**src/rtl/apb_bus_pkg.sv**
```systemverilog
// Shared types and constants for the CPU data-port to APB3 bridge.
package apb_bus_pkg;

    typedef enum logic [1:0] {
        ST_IDLE,
        ST_SETUP,
        ST_ACCESS,
        ST_RESP
    } state_t;

    localparam int SLV_COUNT = 4;

    localparam logic [SLV_COUNT-1:0][19:0] SLV_BASE = {
        20'h10003,
        20'h10002,
        20'h10001,
        20'h10000
    };

    localparam logic [2:0] F3_B  = 3'b000;
    localparam logic [2:0] F3_H  = 3'b001;
    localparam logic [2:0] F3_W  = 3'b010;
    localparam logic [2:0] F3_BU = 3'b100;
    localparam logic [2:0] F3_HU = 3'b101;

    function automatic logic func3_ok(input logic [2:0] f3);
        return (f3 == F3_B) || (f3 == F3_H) || (f3 == F3_W) ||
               (f3 == F3_BU) || (f3 == F3_HU);
    endfunction

    function automatic logic [3:0] strb_gen(
        input logic [2:0] f3,
        input logic [1:0] lo
    );
        logic [3:0] s;
        s = 4'b0000;
        unique case (1'b1)
            (f3[1:0] == 2'b00): s = 4'b0001 << lo;
            (f3[1:0] == 2'b01): s = 4'b0011 << {lo[1], 1'b0};
            (f3[1:0] == 2'b10): s = 4'b1111;
            default:            s = 4'b0000;
        endcase
        return s;
    endfunction

endpackage

```
**src/rtl/apb_lane_align.sv**
```systemverilog
// Byte-lane steering: strobes, write replication, read alignment.
module apb_lane_align
    import apb_bus_pkg::*;
(
    input  logic [2:0]  i_func3,
    input  logic [1:0]  i_lo,
    input  logic [31:0] i_wdata,
    input  logic [31:0] i_prdata,
    output logic [3:0]  o_strb,
    output logic [31:0] o_pwdata,
    output logic [31:0] o_rdata,
    output logic        o_misaligned
);

    assign o_strb  = strb_gen(i_func3, i_lo);
    assign o_rdata = i_prdata >> {i_lo, 3'b000};

    always_comb begin
        o_pwdata     = i_wdata;
        o_misaligned = 1'b0;
        unique case (1'b1)
            (i_func3[1:0] == 2'b00): begin
                o_pwdata = {4{i_wdata[7:0]}};
            end
            (i_func3[1:0] == 2'b01): begin
                o_pwdata     = {2{i_wdata[15:0]}};
                o_misaligned = i_lo[0];
            end
            (i_func3[1:0] == 2'b10): begin
                o_misaligned = (i_lo != 2'b00);
            end
            default: ;
        endcase
    end

endmodule

```
**src/rtl/apb_bus_bridge.sv**
```systemverilog
// Single-outstanding CPU data-port to APB3 bridge, four fixed slaves.
module apb_bus_bridge
    import apb_bus_pkg::*;
#(
    parameter int TIMEOUT = 255
) (
    input  logic                    clk,
    input  logic                    rst,
    input  logic                    busReq,
    input  logic [31:0]             busAddr,
    input  logic [31:0]             busWData,
    input  logic                    busWe,
    input  logic [2:0]              busFunc3,
    output logic [31:0]             busRData,
    output logic                    busReady,
    output logic                    busErr,
    output logic [31:0]             PADDR,
    output logic [SLV_COUNT-1:0]    PSEL,
    output logic                    PENABLE,
    output logic                    PWRITE,
    output logic [31:0]             PWDATA,
    output logic [3:0]              PSTRB,
    input  logic [SLV_COUNT*32-1:0] PRDATA,
    input  logic [SLV_COUNT-1:0]    PREADY
);

    localparam logic [7:0] TO_LAST = 8'(TIMEOUT - 1);

    state_t      r_state;
    logic [2:0]  r_func3;
    logic [1:0]  r_lo;
    logic [1:0]  r_idx;
    logic [7:0]  r_cnt;

    logic        w_idle;
    logic [2:0]  w_f3;
    logic [1:0]  w_lo;
    logic        w_hit;
    logic [1:0]  w_idx;
    logic [31:0] w_prdata;
    logic [3:0]  w_strb;
    logic [31:0] w_pwdata;
    logic [31:0] w_rdata;
    logic        w_mis;
    logic        w_legal;
    logic        w_ready;
    logic        w_tmo;

    // In IDLE the aligner looks at the live request; afterwards at the latch.
    assign w_idle   = (r_state == ST_IDLE);
    assign w_f3     = w_idle ? busFunc3 : r_func3;
    assign w_lo     = w_idle ? busAddr[1:0] : r_lo;
    assign w_prdata = PRDATA[{r_idx, 5'b00000} +: 32];

    always_comb begin
        w_hit = 1'b0;
        w_idx = 2'b00;
        for (int i = 0; i < SLV_COUNT; i++) begin
            if (busAddr[31:12] == SLV_BASE[i]) begin
                w_hit = 1'b1;
                w_idx = i[1:0];
            end
        end
    end

    apb_lane_align u_align (
        .i_func3      (w_f3),
        .i_lo         (w_lo),
        .i_wdata      (busWData),
        .i_prdata     (w_prdata),
        .o_strb       (w_strb),
        .o_pwdata     (w_pwdata),
        .o_rdata      (w_rdata),
        .o_misaligned (w_mis)
    );

    assign w_legal = w_hit && func3_ok(busFunc3) && !w_mis;
    assign w_ready = PREADY[r_idx];
    assign w_tmo   = (TIMEOUT != 0) && (r_cnt == TO_LAST);

    always_ff @(posedge clk) begin
        if (rst) begin
            r_state  <= ST_IDLE;
            r_func3  <= 3'b000;
            r_lo     <= 2'b00;
            r_idx    <= 2'b00;
            r_cnt    <= 8'd0;
            busRData <= 32'd0;
            busReady <= 1'b0;
            busErr   <= 1'b0;
            PADDR    <= 32'd0;
            PSEL     <= '0;
            PENABLE  <= 1'b0;
            PWRITE   <= 1'b0;
            PWDATA   <= 32'd0;
            PSTRB    <= 4'b0000;
        end else begin
            busReady <= 1'b0;
            busErr   <= 1'b0;
            busRData <= 32'd0;
            unique case (r_state)
                ST_IDLE: begin
                    if (busReq && w_legal) begin
                        r_state <= ST_SETUP;
                        r_func3 <= busFunc3;
                        r_lo    <= busAddr[1:0];
                        r_idx   <= w_idx;
                        PADDR   <= {busAddr[31:2], 2'b00};
                        PWRITE  <= busWe;
                        PWDATA  <= w_pwdata;
                        PSTRB   <= busWe ? w_strb : 4'b0000;
                        PSEL    <= 4'b0001 << w_idx;
                    end else if (busReq) begin
                        r_state  <= ST_RESP;
                        busReady <= 1'b1;
                        busErr   <= 1'b1;
                    end
                end
                ST_SETUP: begin
                    r_state <= ST_ACCESS;
                    PENABLE <= 1'b1;
                    r_cnt   <= 8'd0;
                end
                ST_ACCESS: begin
                    if (w_ready) begin
                        r_state  <= ST_IDLE;
                        busReady <= 1'b1;
                        busRData <= PWRITE ? 32'd0 : w_rdata;
                        PSEL     <= '0;
                        PENABLE  <= 1'b0;
                    end else if (w_tmo) begin
                        r_state  <= ST_IDLE;
                        busReady <= 1'b1;
                        busErr   <= 1'b1;
                        PSEL     <= '0;
                        PENABLE  <= 1'b0;
                    end else if (r_cnt != 8'hFF) begin
                        r_cnt <= r_cnt + 8'd1;
                    end
                end
                ST_RESP: begin
                    r_state <= ST_IDLE;
                end
                default: begin
                    r_state <= ST_IDLE;
                end
            endcase
        end
    end

endmodule

```
**config.mk**
```make
export PLATFORM = asap7
export DESIGN_NAME = apb_bus_bridge
export DESIGN_NICKNAME = d
export VERILOG_FILES = /design/src/rtl/apb_bus_pkg.sv /design/src/rtl/apb_lane_align.sv /design/src/rtl/apb_bus_bridge.sv
export SDC_FILE = /design/constraint.sdc
export NUM_CORES = 1
export LEC_CHECK = 0
export ABC_CLOCK_PERIOD_IN_PS = 410
export BUFFER_PORTS_ARGS = -buffer_cell BUFx2_ASAP7_75t_R
export CAP_MARGIN = 10
export CELL_PAD_IN_SITES_DETAIL_PLACEMENT = 0
export CELL_PAD_IN_SITES_GLOBAL_PLACEMENT = 2
export CORE_ASPECT_RATIO = 1.5
export CORE_MARGIN = 1.5
export CORE_UTILIZATION = 30
export CORNER = TC
export DETAILED_ROUTE_END_ITERATION = 7
export GPL_ROUTABILITY_DRIVEN = 0
export HOLD_SLACK_MARGIN = 10.0
export PLACE_DENSITY = 0.88
export SYNTH_ARGS = -nofsm -noshare
export SYNTH_HDL_FRONTEND = slang
export SYNTH_SLANG_ARGS = --single-unit
```
**constraint.sdc**
```tcl
# times in ps, capacitances in fF
create_clock -name clk -period 410 [get_ports clk]
set_clock_uncertainty 5 [all_clocks]
set_input_delay 82 -clock clk [delete_from_list [all_inputs] [get_ports clk]]
set_output_delay 82 -clock clk [all_outputs]
set_load 3 [all_outputs]
```
==> results of run 1 <==
==> how the worst max path moves through the flow <==
stage	end	slack, ps	depth (start not counted)
2_1_floorplan	r_func3[1]	37	8
3_3_place_gp	PSEL[2]	7	9
3_5_place_dp	PSEL[1]	5	9
4_1_cts	PSEL[1]	32	8
5_1_grt	PSEL[2]	12	8
6_report	PSEL[1]	26	8
==> cell type report <==
cell class / instances / area (um^2) / area share (%)
sequential: 122 / 35.6 / 26.2
multi-input combinational: 536 / 53.8 / 39.5
tap: 166 / 4.84 / 3.56
tie: 2 / 0.0875 / 0.0643
inverter: 184 / 8.06 / 5.93
clock inverter: 7 / 0.685 / 0.504
timing repair buffer: 334 / 25.3 / 18.6
clock buffer: 25 / 7.70 / 5.66
==> flip-flops by register name, indices dropped and copies added (netlist names) <==
signal    cells
PWDATA       32
busErr        1
r_lo          2
PWRITE        1
PSEL          4
busReady      1
busRData     32
PADDR        30
r_state       2
r_cnt         8
PSTRB         4
r_func3       2
PENABLE       1
r_idx         2
==> cells in the mapped netlist, types with 3 or more instances <==
cell type	count	area (um^2)
NOR2x1_ASAP7_75t_R	36	3.15
AOI21x1_ASAP7_75t_R	10	1.17
OAI21x1_ASAP7_75t_R	16	1.87
OR3x1_ASAP7_75t_R	19	1.66
AO221x1_ASAP7_75t_R	8	1.17
INVx1_ASAP7_75t_R	184	8.05
AND4x1_ASAP7_75t_R	6	0.612
AND3x1_ASAP7_75t_R	35	3.06
OR4x1_ASAP7_75t_R	11	1.12
NAND2x1_ASAP7_75t_R	130	11.4
XNOR2x2_ASAP7_75t_R	3	0.481
NOR3x1_ASAP7_75t_R	4	0.642
BUFx12f_ASAP7_75t_R	5	1.31
DFFHQNx1_ASAP7_75t_R	122	35.6
BUFx2_ASAP7_75t_R	53	3.86
AOI211x1_ASAP7_75t_R	12	2.10
OA21x2_ASAP7_75t_R	17	1.74
OR2x2_ASAP7_75t_R	17	1.49
OA211x2_ASAP7_75t_R	117	13.6
AND2x2_ASAP7_75t_R	29	2.54
AO21x1_ASAP7_75t_R	62	5.42
==> per-stage QoR <==
step	hold slack, ps	cell area [um^2]	power, mW
floorplan	46.0	103	0.486
global placement	47.5	128	0.537
detailed placement	47.9	128	0.538
CTS	12.8	136	1.13
global route	17.8	136	1.15
finish	20.6	136	1.12
==> metal layers <==
| layer | up-vias | global-route usage, % | wire length [um] |
|---|---|---|---|
| M5 | 0 | 2.24 | 90 |
| M6 | 0 | 0 | 0 |
| M3 | 556 | 13.9 | 1310 |
| M4 | 107 | 5.80 | 459 |
| M7 | - | 0 | 0 |
| M1 | 3548 | - | - |
| M2 | 4353 | 15.9 | 1160 |
==> cells by family after synthesis <==
group | synth area share [%]
AOI/OAI and AO/OA | 26.4
xor gates and xnor gates | 0.622
buffers and inverters | 13.3
DFF | 34.5
other | 0.0424
and+or+nand+nor | 25.1
==> where the power goes <==
group / total (mW) / internal, mW / switching [mW]
logic: 0.165 / 0.0800 / 0.0851
clock network: 0.591 / 0.411 / 0.180
registers: 0.363 / 0.361 / 0.00155
total: 1.12 / 0.852 / 0.267
==> results.md, run 1 <==
Final layout:
- The area added between synthesis and finish is 31.9%.
- The post-route netlist has 45.6% of its cells at a drive strength greater than 1.
- The final-layout fill cell count is between 1500 and 2000.
- Leaving out fill and tap cells, the most frequent cells in the layout are 308 x BUFx2_ASAP7_75t_R, 183 x INVx1_ASAP7_75t_R, 130 x NAND2x1_ASAP7_75t_R.
- The net count of the finished layout is between 1000 and 1500.
- The utilization after layout is 40.1%.
- The library cell used most frequently in the layout, excluding fill and tap cells, is BUFx2_ASAP7_75t_R.
- The diode insertion count for antenna repair is 0.
- The filler-free cell count of the finished design is 1376.

Worst setup path:
- The element type at the critical path end is a register.
- Walking the worst path, the cells encountered are NAND2x1 -> NAND2x1 -> OA211x2 -> OR5x1 -> BUFx6f -> BUFx3 -> NAND2x1 -> AO21x1.
- The type of the worst setup path is reg2reg.
- The slack of the worst reg-to-reg path is 26 ps.
- The worst setup path is launched from a register.
- In this run the critical register-to-register path is captured at PSEL[1].
- In this design, the stage delay of the slowest critical-path cell is approximately 69 ps.
- For the worst flop-to-flop path, the logic depth is 8.
- The largest delay contributor family on the critical path is simple AND/OR/NAND/NOR gates.
- The slowest stage of the critical path belongs to the cell DFFHQNx1_ASAP7_75t_R.
- Data on the critical path is required at its endpoint by between 400 and 500 ps.
- Counting stages on the worst path, the most repeated cell is NAND2x1_ASAP7_75t_R.
- The timing startpoint of the critical path is r_state[0].
- Data arrives at the worst endpoint at 441 ps.
- The critical-path maximum fanout is 11.
- The beginning of the worst register-to-register path is r_state[0].
- The count of buffering cells on the critical path with inverters included is 2.

Clocking:
- The maximum level of the CTS H-tree is 4.
- The total number of clock tree sinks is between 100 and 150.
- The clock edge transition at the registers on the reported setup and hold paths is 12 ps.
- The number of buffers on the longest clock path is 2.
- The buffer cell driving the clock tree root is BUFx8_ASAP7_75t_R.
- The later pin in the worst-skew pair is clocked with a latency of approximately 80 ps.
- Post-CTS repair changed the size of 0 cells.
- The cts-stage hold buffer count is 0.
- In this run the post-CTS setup repair buffer count came out at 0.
- The CTS tree is built.
- In this run, CTS created clock tree buffers numbering 17.

Global route:
- The via count of the first global-routing pass is ~8000.
- Global routing finished with a remaining overflow of 0.
- The first global-routing pass estimated approximately 4500 um of wire.
- Entering global routing, the biggest net connects 64 pins.
- In the global route stage, overall resource usage came out at around 7.6%.

Synthesis:
- The count of cell types in the netlist is 27.
- The share of synthesized registers carrying an async set or reset is 0%.
- Averaged over all synthesized cells, the footprint is 0.114 um^2.
- The post-synthesis instance area is between 100 and 150 um^2.
- The register bit total from synthesis is between 100 and 150.
- The cell count after synthesis came out at 905.
- The prevailing post-synth register cell is DFFHQNx1_ASAP7_75t_R.
- The Yosys warning count is 1.
- The sequential element share of the synthesized area is about 35%.

Hold path:
- In this run the most critical hold path is launched from rst.
- The end point of the most critical hold path is PADDR[28].
- The path type of the worst min-delay path is in2reg.
- Along the worst hold path, the cell count comes to 2.

Detailed routing:
- The detailed-route vias per instance is 6.22.
- The number of DRC markers after the initial detailed-route iteration is approximately 150.
- The routed design has between 3000 and 4000 um of wire.
- The total number of vias is between 8000 and 9000.
- For this run, design rule violations remaining after detail routing come to 0.
- The post-route antenna net violation count is 0.
- The first TritonRoute pass finished after 3 iterations.
- The detail-routed net length per standard cell is approximately 2.2 um.

Die:
- The floorplan step defined a die boundary enclosing roughly 470 um^2.
- The initialized floorplan defines 83 standard-cell rows.
- For this design the top-level I/O count stands at ~310.
- In this run the standard cell core region covers between 300 and 400 um^2.
- The initial standard-cell utilization of the core is 30.4%.
- In this run the horizontal extent of the chip is ~18 um.
- Measured along the y axis, the die boundary spans ~26 um.

Run:
- Across the run, the number of max-cap violations was 0.

Power:
- Across the VDD grid, the largest voltage drop is between 0.004 and 0.005 V.
- Dividing total power by cell area gives a power density of between 8000 and 9000 nW/um^2.
- The leakage power figure is 131 nW.

STA:
- Derived from the worst setup path, the maximum achievable clock frequency is roughly 2600 MHz.
- In this run the tightest slew margin relative to its limit is 56.9%.
- The number of hold-slack violations in the final timing report is 0.
- The post-route fraction of the period consumed by the critical path is 93.6%.
- For the pin with the worst max-slew slack, the measured transition is around 140 ps.
- Setup total negative slack on the finished layout was measured at 0 ps.
- Once routing completed, OpenROAD measured the worst setup slack at between 20 and 30 ps.
- The max-slew violation total from the final report is 0.
- Setup repair after global routing left no endpoint under its margin.
- The clock period minus worst slack is 384 ps.
- Setup violations remaining at the end of the flow were counted as 0.

Place:
- At the placement stage, the worst setup path has a slack of 5.20 ps.
- The count of port buffers added during placement is roughly 300.
- The total placed cells including tap cells is 1344.
- The placed wire-length estimate after detailed placement is 2490 um.

Status:
- The run finished with clean final reports.
(Power assumes the default switching activity.)
==> run 2, diff against run 1 <==
--- a/config.mk
+++ b/config.mk
@@ -5,6 +5,7 @@
 export SDC_FILE = /design/constraint.sdc
 export NUM_CORES = 1
 export LEC_CHECK = 0
+export ABC_AREA = 1
 export ABC_CLOCK_PERIOD_IN_PS = 410
 export BUFFER_PORTS_ARGS = -buffer_cell BUFx2_ASAP7_75t_R
 export CAP_MARGIN = 10
@@ -17,7 +18,7 @@
 export DETAILED_ROUTE_END_ITERATION = 7
 export GPL_ROUTABILITY_DRIVEN = 0
 export HOLD_SLACK_MARGIN = 10.0
-export PLACE_DENSITY = 0.88
+export PLACE_DENSITY = 0.86
 export SYNTH_ARGS = -nofsm -noshare
 export SYNTH_HDL_FRONTEND = slang
 export SYNTH_SLANG_ARGS = --single-unit
==> run 2 against run 1 <==
Power is 4.1% higher; register-to-register slack worse by 8 ps; largest power group unchanged; hold slack worse by 1.4 ps; critical path type unchanged; highest routed layer unchanged; via count is 7.1% higher.
==> results.md, run 2 <==
Synthesis:
- Averaged over all synthesized cells, the footprint is about 0.11 um^2.
- Summing every instance area after synthesis gives 113 um^2.
- The sequential element share of the synthesized area is between 30% and 40%.
- The count of cell types in the netlist is 29.
- The most common cell in the synthesized netlist is NAND2x1_ASAP7_75t_R.
- For this run, the number of Yosys warnings is 1.
- After synthesis, the share of flip-flops with an asynchronous set or reset is 0%.
- By count the netlist is led by 198 x NAND2x1_ASAP7_75t_R, 165 x INVx1_ASAP7_75t_R, 127 x AOI21x1_ASAP7_75t_R.
- The synthesized design contains between 100 and 150 register bits.
- After synthesis, the cell types taking the most area are DFFHQNx1_ASAP7_75t_R 31%, NAND2x1_ASAP7_75t_R 15%, AOI21x1_ASAP7_75t_R 13%.
- Summed over its instances, the top area cell type makes up between 30% and 40% of the synthesized netlist area.
- The number of instances in the synthesized netlist is ~1000.
- The cell type with the largest total area after synthesis is DFFHQNx1_ASAP7_75t_R.
- The most used flip-flop cell after synthesis is DFFHQNx1_ASAP7_75t_R.

Global route:
- The first global-routing pass estimated ~5000 um of wire.
- Global routing finished with a remaining overflow of 0.
- Global routing used under 10% of the available tracks across all layers.
- Entering global routing, the biggest net connects slightly below 70 pins.
- The via count of the first global-routing pass was a little under 9000.

STA:
- The number of hold-slack violations in the final timing report is 0.
- Setup repair after global routing left no endpoint under its margin.
- The maximum operating frequency is approximately 2600 MHz.
- The transition at the pin with the smallest max-transition slack is approximately 180 ps.
- The count of final setup violators is 0.
- The worst slew margin relative to its limit is 42.5%.
- The worst path meets setup with approximately 18 ps of slack.
- The post-route fraction of the period consumed by the critical path is between 90 and 100%.
- The max-slew violation total from the final report was 0.
- Setup total negative slack on the finished layout was measured at 0 ps.
- The worst path in the final design needs a cycle of 392 ps, including I/O delays and setup.

Worst setup path:
- The critical path contains buffers and inverters numbering 2 combined.
- The element type at the critical path end is a register.
- Walking the worst path, the cells encountered are BUFx3 -> AOI21x1 -> AOI21x1 -> NAND2x1 -> NAND2x1 -> NAND2x1 -> NOR3x2 -> BUFx6f -> OAI21x1 -> AOI21x1.
- Of all nets on the critical path, the largest fanout is 59.
- The worst path arrival time is between 400 and 500 ps.
- The largest delay contributor family on the critical path is buffers and inverters.
- The slowest stage of the critical path belongs to the cell DFFHQNx1_ASAP7_75t_R.
- Data on the critical path is required at its endpoint by approximately 460 ps.
- The critical path startpoint category is a register.
- The longest individual stage delay on the worst path is about 87 ps.
- The type of the worst setup path is reg2reg.

Clocking:
- The post-cts resize count is 0.
- CTS built an H-tree with a depth of 4.
- The number of buffers inserted during clock tree synthesis is 17.
- The clock latency on the worst-skew pair is between 80 and 90 ps.
- The root buffer cell chosen for the clock tree is BUFx8_ASAP7_75t_R.
- The clock drives approximately 120 sinks.
- After clock tree synthesis, the clock-pin slew on the worst setup and hold paths is 13 ps.
- The clock passes through at most 2 buffers.
- The CTS tree is built.
- The post-CTS setup buffer count is 0.
- The number of hold buffers added after CTS was 0.

Detailed routing:
- The detail-routed net length per standard cell is roughly 2.3 um.
- The total wire length is ~3500 um.
- The DRC violation count after routing is 0.
- The total number of vias is between 9000 and 10000.
- The detailed-route vias per instance is roughly 6.2.
- Once detail routing completed, the nets flagged for antenna violations numbered 0.
- In this run, the number of DRC markers left after iteration 0 of detailed routing was 151.
- The first TritonRoute pass finished after 3 iterations.

Power:
- The leakage power figure is 139 nW.
- For this design the ratio of total power to cell area is ~8000 nW/um^2.
- The worst-case IR drop observed on VDD is 0.00483 V.

Final layout:
- In the layout the commonest cells are 307 x BUFx2_ASAP7_75t_R, 198 x NAND2x1_ASAP7_75t_R, 164 x INVx1_ASAP7_75t_R.
- The area growth from synthesis to layout is 30.4%.
- In the final layout, flip-flops and latches occupy 35.6 um^2.
- The most common library cell in the layout ignoring fill and taps is BUFx2_ASAP7_75t_R.
- The total area of multi-input combinational cells is 64.8 um^2.
- The post-route netlist has about a third of its cells at a drive strength greater than 1.
- After the last flow step, the layout net total stands at approximately 1500.
- The repair_antennas step left the layout with diodes totalling 0.
- The final-layout fill cell count is ~2000.
- In the final layout, the registers with the most flip-flops are PWDATA: 32 flops, busRData: 32 flops, PADDR: 30 flops.

Place:
- The setup slack at placement is 36.2 ps.
- Buffers placed on the I/O ports in this run total slightly above 300.
- Once detailed placement completed, the half-perimeter wirelength came to roughly 2800 um.

Die:
- The height of the die is roughly 27 um.
- The core region is 372 um^2.
- The die is between 15 and 20 um wide.
- During I/O placement, the number of pins put on the boundary was a little over 300.
- The floorplan die area is about 500 um^2.
- The initial utilization of the core area, before any placement, comes to 30.4%.
- The placement row count is just under 90.

Run:
- The count of max-cap constraint violations is 0.

Status:
- The run finished with clean final reports.

Hold path:
- The path type of the worst min-delay path is in2reg.
## run 2: metal layers
layer / global-route usage [%] / vias to the layer above / wire length, um / share of wire (%)
M7: 0 / - / 0 / 0
M1: - / 3780 / - / -
M4: 5.68 / 117 / 471 / 14
M2: 15.4 / 4742 / 1200 / 35
M3: 16.6 / 530 / 1640 / 48
M5: 2.53 / 0 / 134 / 3.9
M6: 0 / 0 / 0 / 0
## run 2: through the flow
| step | util, % | cells | total power, mW | instance area [um^2] | hold WS (ps) |
|---|---|---|---|---|---|
| after global placement | 37.1 | 1451 | 0.530 | 138 | 55.2 |
| final | 39.7 | 1483 | 1.17 | 148 | 19.2 |
| after global routing | 39.7 | 1483 | 1.19 | 148 | 17.3 |
| after CTS | 39.7 | 1483 | 1.17 | 148 | 18.3 |
| after floorplan | - | 1010 | 0.476 | 113 | 59.3 |
| after detailed placement | 37.1 | 1451 | 0.531 | 138 | 55.2 |
## run 2: logic make-up (layout without fill, tap and decap cells)
family | Yosys count | in the layout | synth area share [%]
DFF | 122 | 122 | 31.4
xor gates and xnor gates | 2 | 2 | 0.283
AOI/OAI and AO/OA | 295 | 295 | 28.4
and+or+nand+nor | 358 | 358 | 28.6
other | 1 | 2 | 0.0387
buffers and inverters | 231 | 530 | 11.3
## run 2: area by class of cell
cell class	instances	area share [%]
Clock inverter	7	0.968
Timing Repair Buffer	332	17.0
Inverter	166	4.95
Tie cell	2	0.0593
Clock buffer	25	5.59
Multi-Input combinational cell	655	43.9
Tap cell	174	3.44
Sequential cell	122	24.1
## run 2: power breakdown
part,internal (mW),total [mW],switching (mW)
registers,0.360,0.362,0.00191
clock network,0.448,0.645,0.197
logic,0.0681,0.158,0.0899
total,0.876,1.17,0.289
## run 2: path summary, 6_finish.rpt
kind	depth (start not counted)	endpoint	from	slack, ps
max	10	PWDATA[30]	r_state[1]	18
max reg2reg	10	PWDATA[30]	r_state[1]	18
min reg2reg	2	PADDR[14]	PADDR[14]	55
min	2	r_state[0]	busReq	19
==> run 3, diff against run 2 <==
--- a/config.mk
+++ b/config.mk
@@ -12,11 +12,11 @@
 export CELL_PAD_IN_SITES_DETAIL_PLACEMENT = 0
 export CELL_PAD_IN_SITES_GLOBAL_PLACEMENT = 2
 export CORE_ASPECT_RATIO = 1.5
-export CORE_MARGIN = 1.5
 export CORE_UTILIZATION = 30
 export CORNER = TC
 export DETAILED_ROUTE_END_ITERATION = 7
 export GPL_ROUTABILITY_DRIVEN = 0
+export GPL_TIMING_DRIVEN = 0
 export HOLD_SLACK_MARGIN = 10.0
 export PLACE_DENSITY = 0.86
 export SYNTH_ARGS = -nofsm -noshare
==> run 3 against run 2 <==
Fmax increased by 2.1%; non-clock buffer count rose by 40; register-to-register slack improved by 8 ps; critical endpoint is now busRData[5]; wire length is 1.3% higher; combinational power increased by 3%; largest power group unchanged.
==> results.md, run 3 (synthesis gave the netlist of run 2 again) <==
Worst setup path:
- The critical-path maximum fanout is 10.
- The worst setup path is launched from a register.
- The number of cells on the worst reg-to-reg path is 10.
- The slack of the worst reg-to-reg path is about 26 ps.
- The critical path required time is around 460 ps.
- The element type at the critical path end is a register.
- The worst path arrival time is about 440 ps.
- The beginning of the worst register-to-register path is r_state[0].
- The worst setup path is of the reg2reg kind.
- The most critical setup path has its startpoint at r_state[0].

Clocking:
- In this run the deepest clock path goes through 2 buffers.
- The tree built by TritonCTS fans out to approximately 120 sinks.
- After clock tree synthesis, the flow added hold-fix buffers numbering 0.
- The number of setup buffers added after CTS is 0.
- After clock tree synthesis, the clock-pin slew on the worst setup and hold paths is around 12 ps.
- In this run, CTS created clock tree buffers numbering 17.
- CTS built an H-tree with a depth of 4.
- The buffer cell driving the clock tree root is BUFx8_ASAP7_75t_R.
- TritonCTS built the clock tree.
- The clock latency on the worst-skew pair is ~80 ps.
- Once the clock tree was built, the resizer swapped 0 gates to a different size.

Detailed routing:
- In the routed design, unresolved DRC markers number 0.
- The post-route antenna net violation count is 0.
- The total number of vias is ~9400.
- The number of DRC markers after the initial detailed-route iteration is 150.
- The first detailed-routing pass ran for 4 iterations.
- The total wire length is about 3500 um.
- The detail-routed net length per standard cell is approximately 2.3 um.
- The detailed-route vias per instance is slightly above 6.

Place:
- The total cell area at the placement stage is ~140 um^2.
- The count of port buffers added during placement is roughly 300.
- The setup slack at placement is approximately 24 ps.
- After legalization and detailed placement, the total HPWL measured between 2000 and 3000 um.

Final layout:
- The number of antenna diodes in the final layout is 0.
- The most common library cell in the layout ignoring fill and taps is BUFx2_ASAP7_75t_R.
- In the layout the commonest cells are 358 x BUFx2_ASAP7_75t_R, 198 x NAND2x1_ASAP7_75t_R, 165 x INVx1_ASAP7_75t_R.
- The largest registers in the layout are PWDATA: 32 flops, busRData: 32 flops, PADDR: 30 flops.
- The share of post-route cells with drive strength above 1 is between 30 and 40%.
- In the final design database the tool counted 1539 nets.
- Summing all non-filler instances in the final layout gives an area of about 150 um^2.
- From synthesis to final layout, the design area changed by 31.0%.
- The filler cells instantiated in the layout total a little over 2000.

Die:
- The floorplan die area is 460 um^2.
- Measured along the y axis, the die boundary spans ~26 um.
- The core region is roughly 370 um^2.
- The count of pins on the block boundary is 311.
- The initial standard-cell utilization of the core is a little under a third.
- The placement row count is 87.
- The die is roughly 18 um wide.

STA:
- The worst path needs around 380 ps of the cycle, external delays included.
- The final critical path takes up a little over nine tenths of the cycle.
- The count of final setup violators is 0.
- Setup repair after global routing left no endpoint under its margin.
- The number of hold-slack violations in the final timing report is 0.
- Measured against its own limit, the worst slew margin works out to between 50% and 60%.
- The max-slew violation total from the final report is 0.
- Adding up every negative setup slack in the final design gives 0 ps.
- The final hold slack is ~23 ps.
- In the post-route analysis, the smallest setup slack over all paths is roughly 26 ps.
- Static timing analysis puts the maximum clock frequency at roughly 2600 MHz.
- At the pin with the least slew margin, the transition time is between 100 and 150 ps.

Global route:
- The largest net degree at the start of global routing is 17.
- The first-pass GRT wire length is 5180 um.
- The global router's overall resource usage is ~9.2%.
- The via count of the first global-routing pass is approximately 9100.
- The final global-route overflow total is 0.

Power:
- In this run the static leakage power is around 140 nW.
- For this design the ratio of total power to cell area is just over 7000 nW/um^2.
- Total power for the finished layout comes to ~1.1 mW.
- IR analysis of the VDD net gives a maximum drop of 0.00403 V.

Hold path:
- The startpoint identified for the worst hold timing path is busAddr[5].
- The number of cells traversed by the worst hold path is 3.
- The min-delay analysis places its worst path in the category in2reg.

Status:
- The flow ran to the end, and the final reports show no timing, DRC or antenna violations.

Run:
- The tool flagged a number of max-cap violations equal to 0.
## run 3: changes by cell type in the layout (fill, tap and decap cells not counted), sizes merged
cell	delta
BUF	+41
INV	+2
CKINVDC	-3
## run 3: metal layers
metal / up-vias / GRT usage [%] / wire (um)
M7: - / 0 / 0
M6: 0 / 0 / 0
M5: 0 / 2.48 / 116
M4: 120 / 5.54 / 429
M3: 552 / 19.9 / 1780
M2: 4845 / 16.9 / 1170
M1: 3860 / - / -
## run 3: layout make-up
| type | instances | area (um^2) | share of cell area [%] |
|---|---|---|---|
| clock inverter | 6 | 0.525 | 0.354 |
| sequential | 122 | 35.6 | 24.0 |
| clock buffer | 26 | 7.03 | 4.74 |
| timing repair buffer | 307 | 22.4 | 15.1 |
| buffer | 65 | 5.50 | 3.71 |
| inverter | 166 | 7.28 | 4.91 |
| multi-input combinational | 655 | 64.8 | 43.7 |
| tap | 174 | 5.07 | 3.42 |
| tie | 2 | 0.0875 | 0.0590 |
## run 3: per-stage QoR
step,utilization (%),cells
after global placement,37.8,1491
after CTS,39.9,1523
after floorplan,-,1010
after global routing,39.9,1523
final,39.9,1523
after detailed placement,37.8,1491
## run 3: final timing paths
path | endpoint
setup / recovery | busRData[5]
hold / removal | PADDR[5]
setup reg to reg | busRData[5]
hold reg to reg | PADDR[22]
## run 3: report_power, final
part	internal, mW	total (mW)	switching (mW)	leakage (nW)
Clock	0.366	0.542	0.176	11.6
Sequential	0.361	0.362	0.00147	26.7
Combinational	0.0706	0.163	0.0920	102
## run 3: worst max-delay path, stage by stage, from the launching register on
cell and delay (ps):
DFFHQNx1_ASAP7_75t_R 74, BUFx4f_ASAP7_75t_R 40, AOI21x1_ASAP7_75t_R 19, INVx1_ASAP7_75t_R 14, NAND2x1_ASAP7_75t_R 14, BUFx6f_ASAP7_75t_R 26
NOR2x1_ASAP7_75t_R 42, INVx1_ASAP7_75t_R 26, BUFx2_ASAP7_75t_R 43, OA22x2_ASAP7_75t_R 37, AOI21x1_ASAP7_75t_R 12
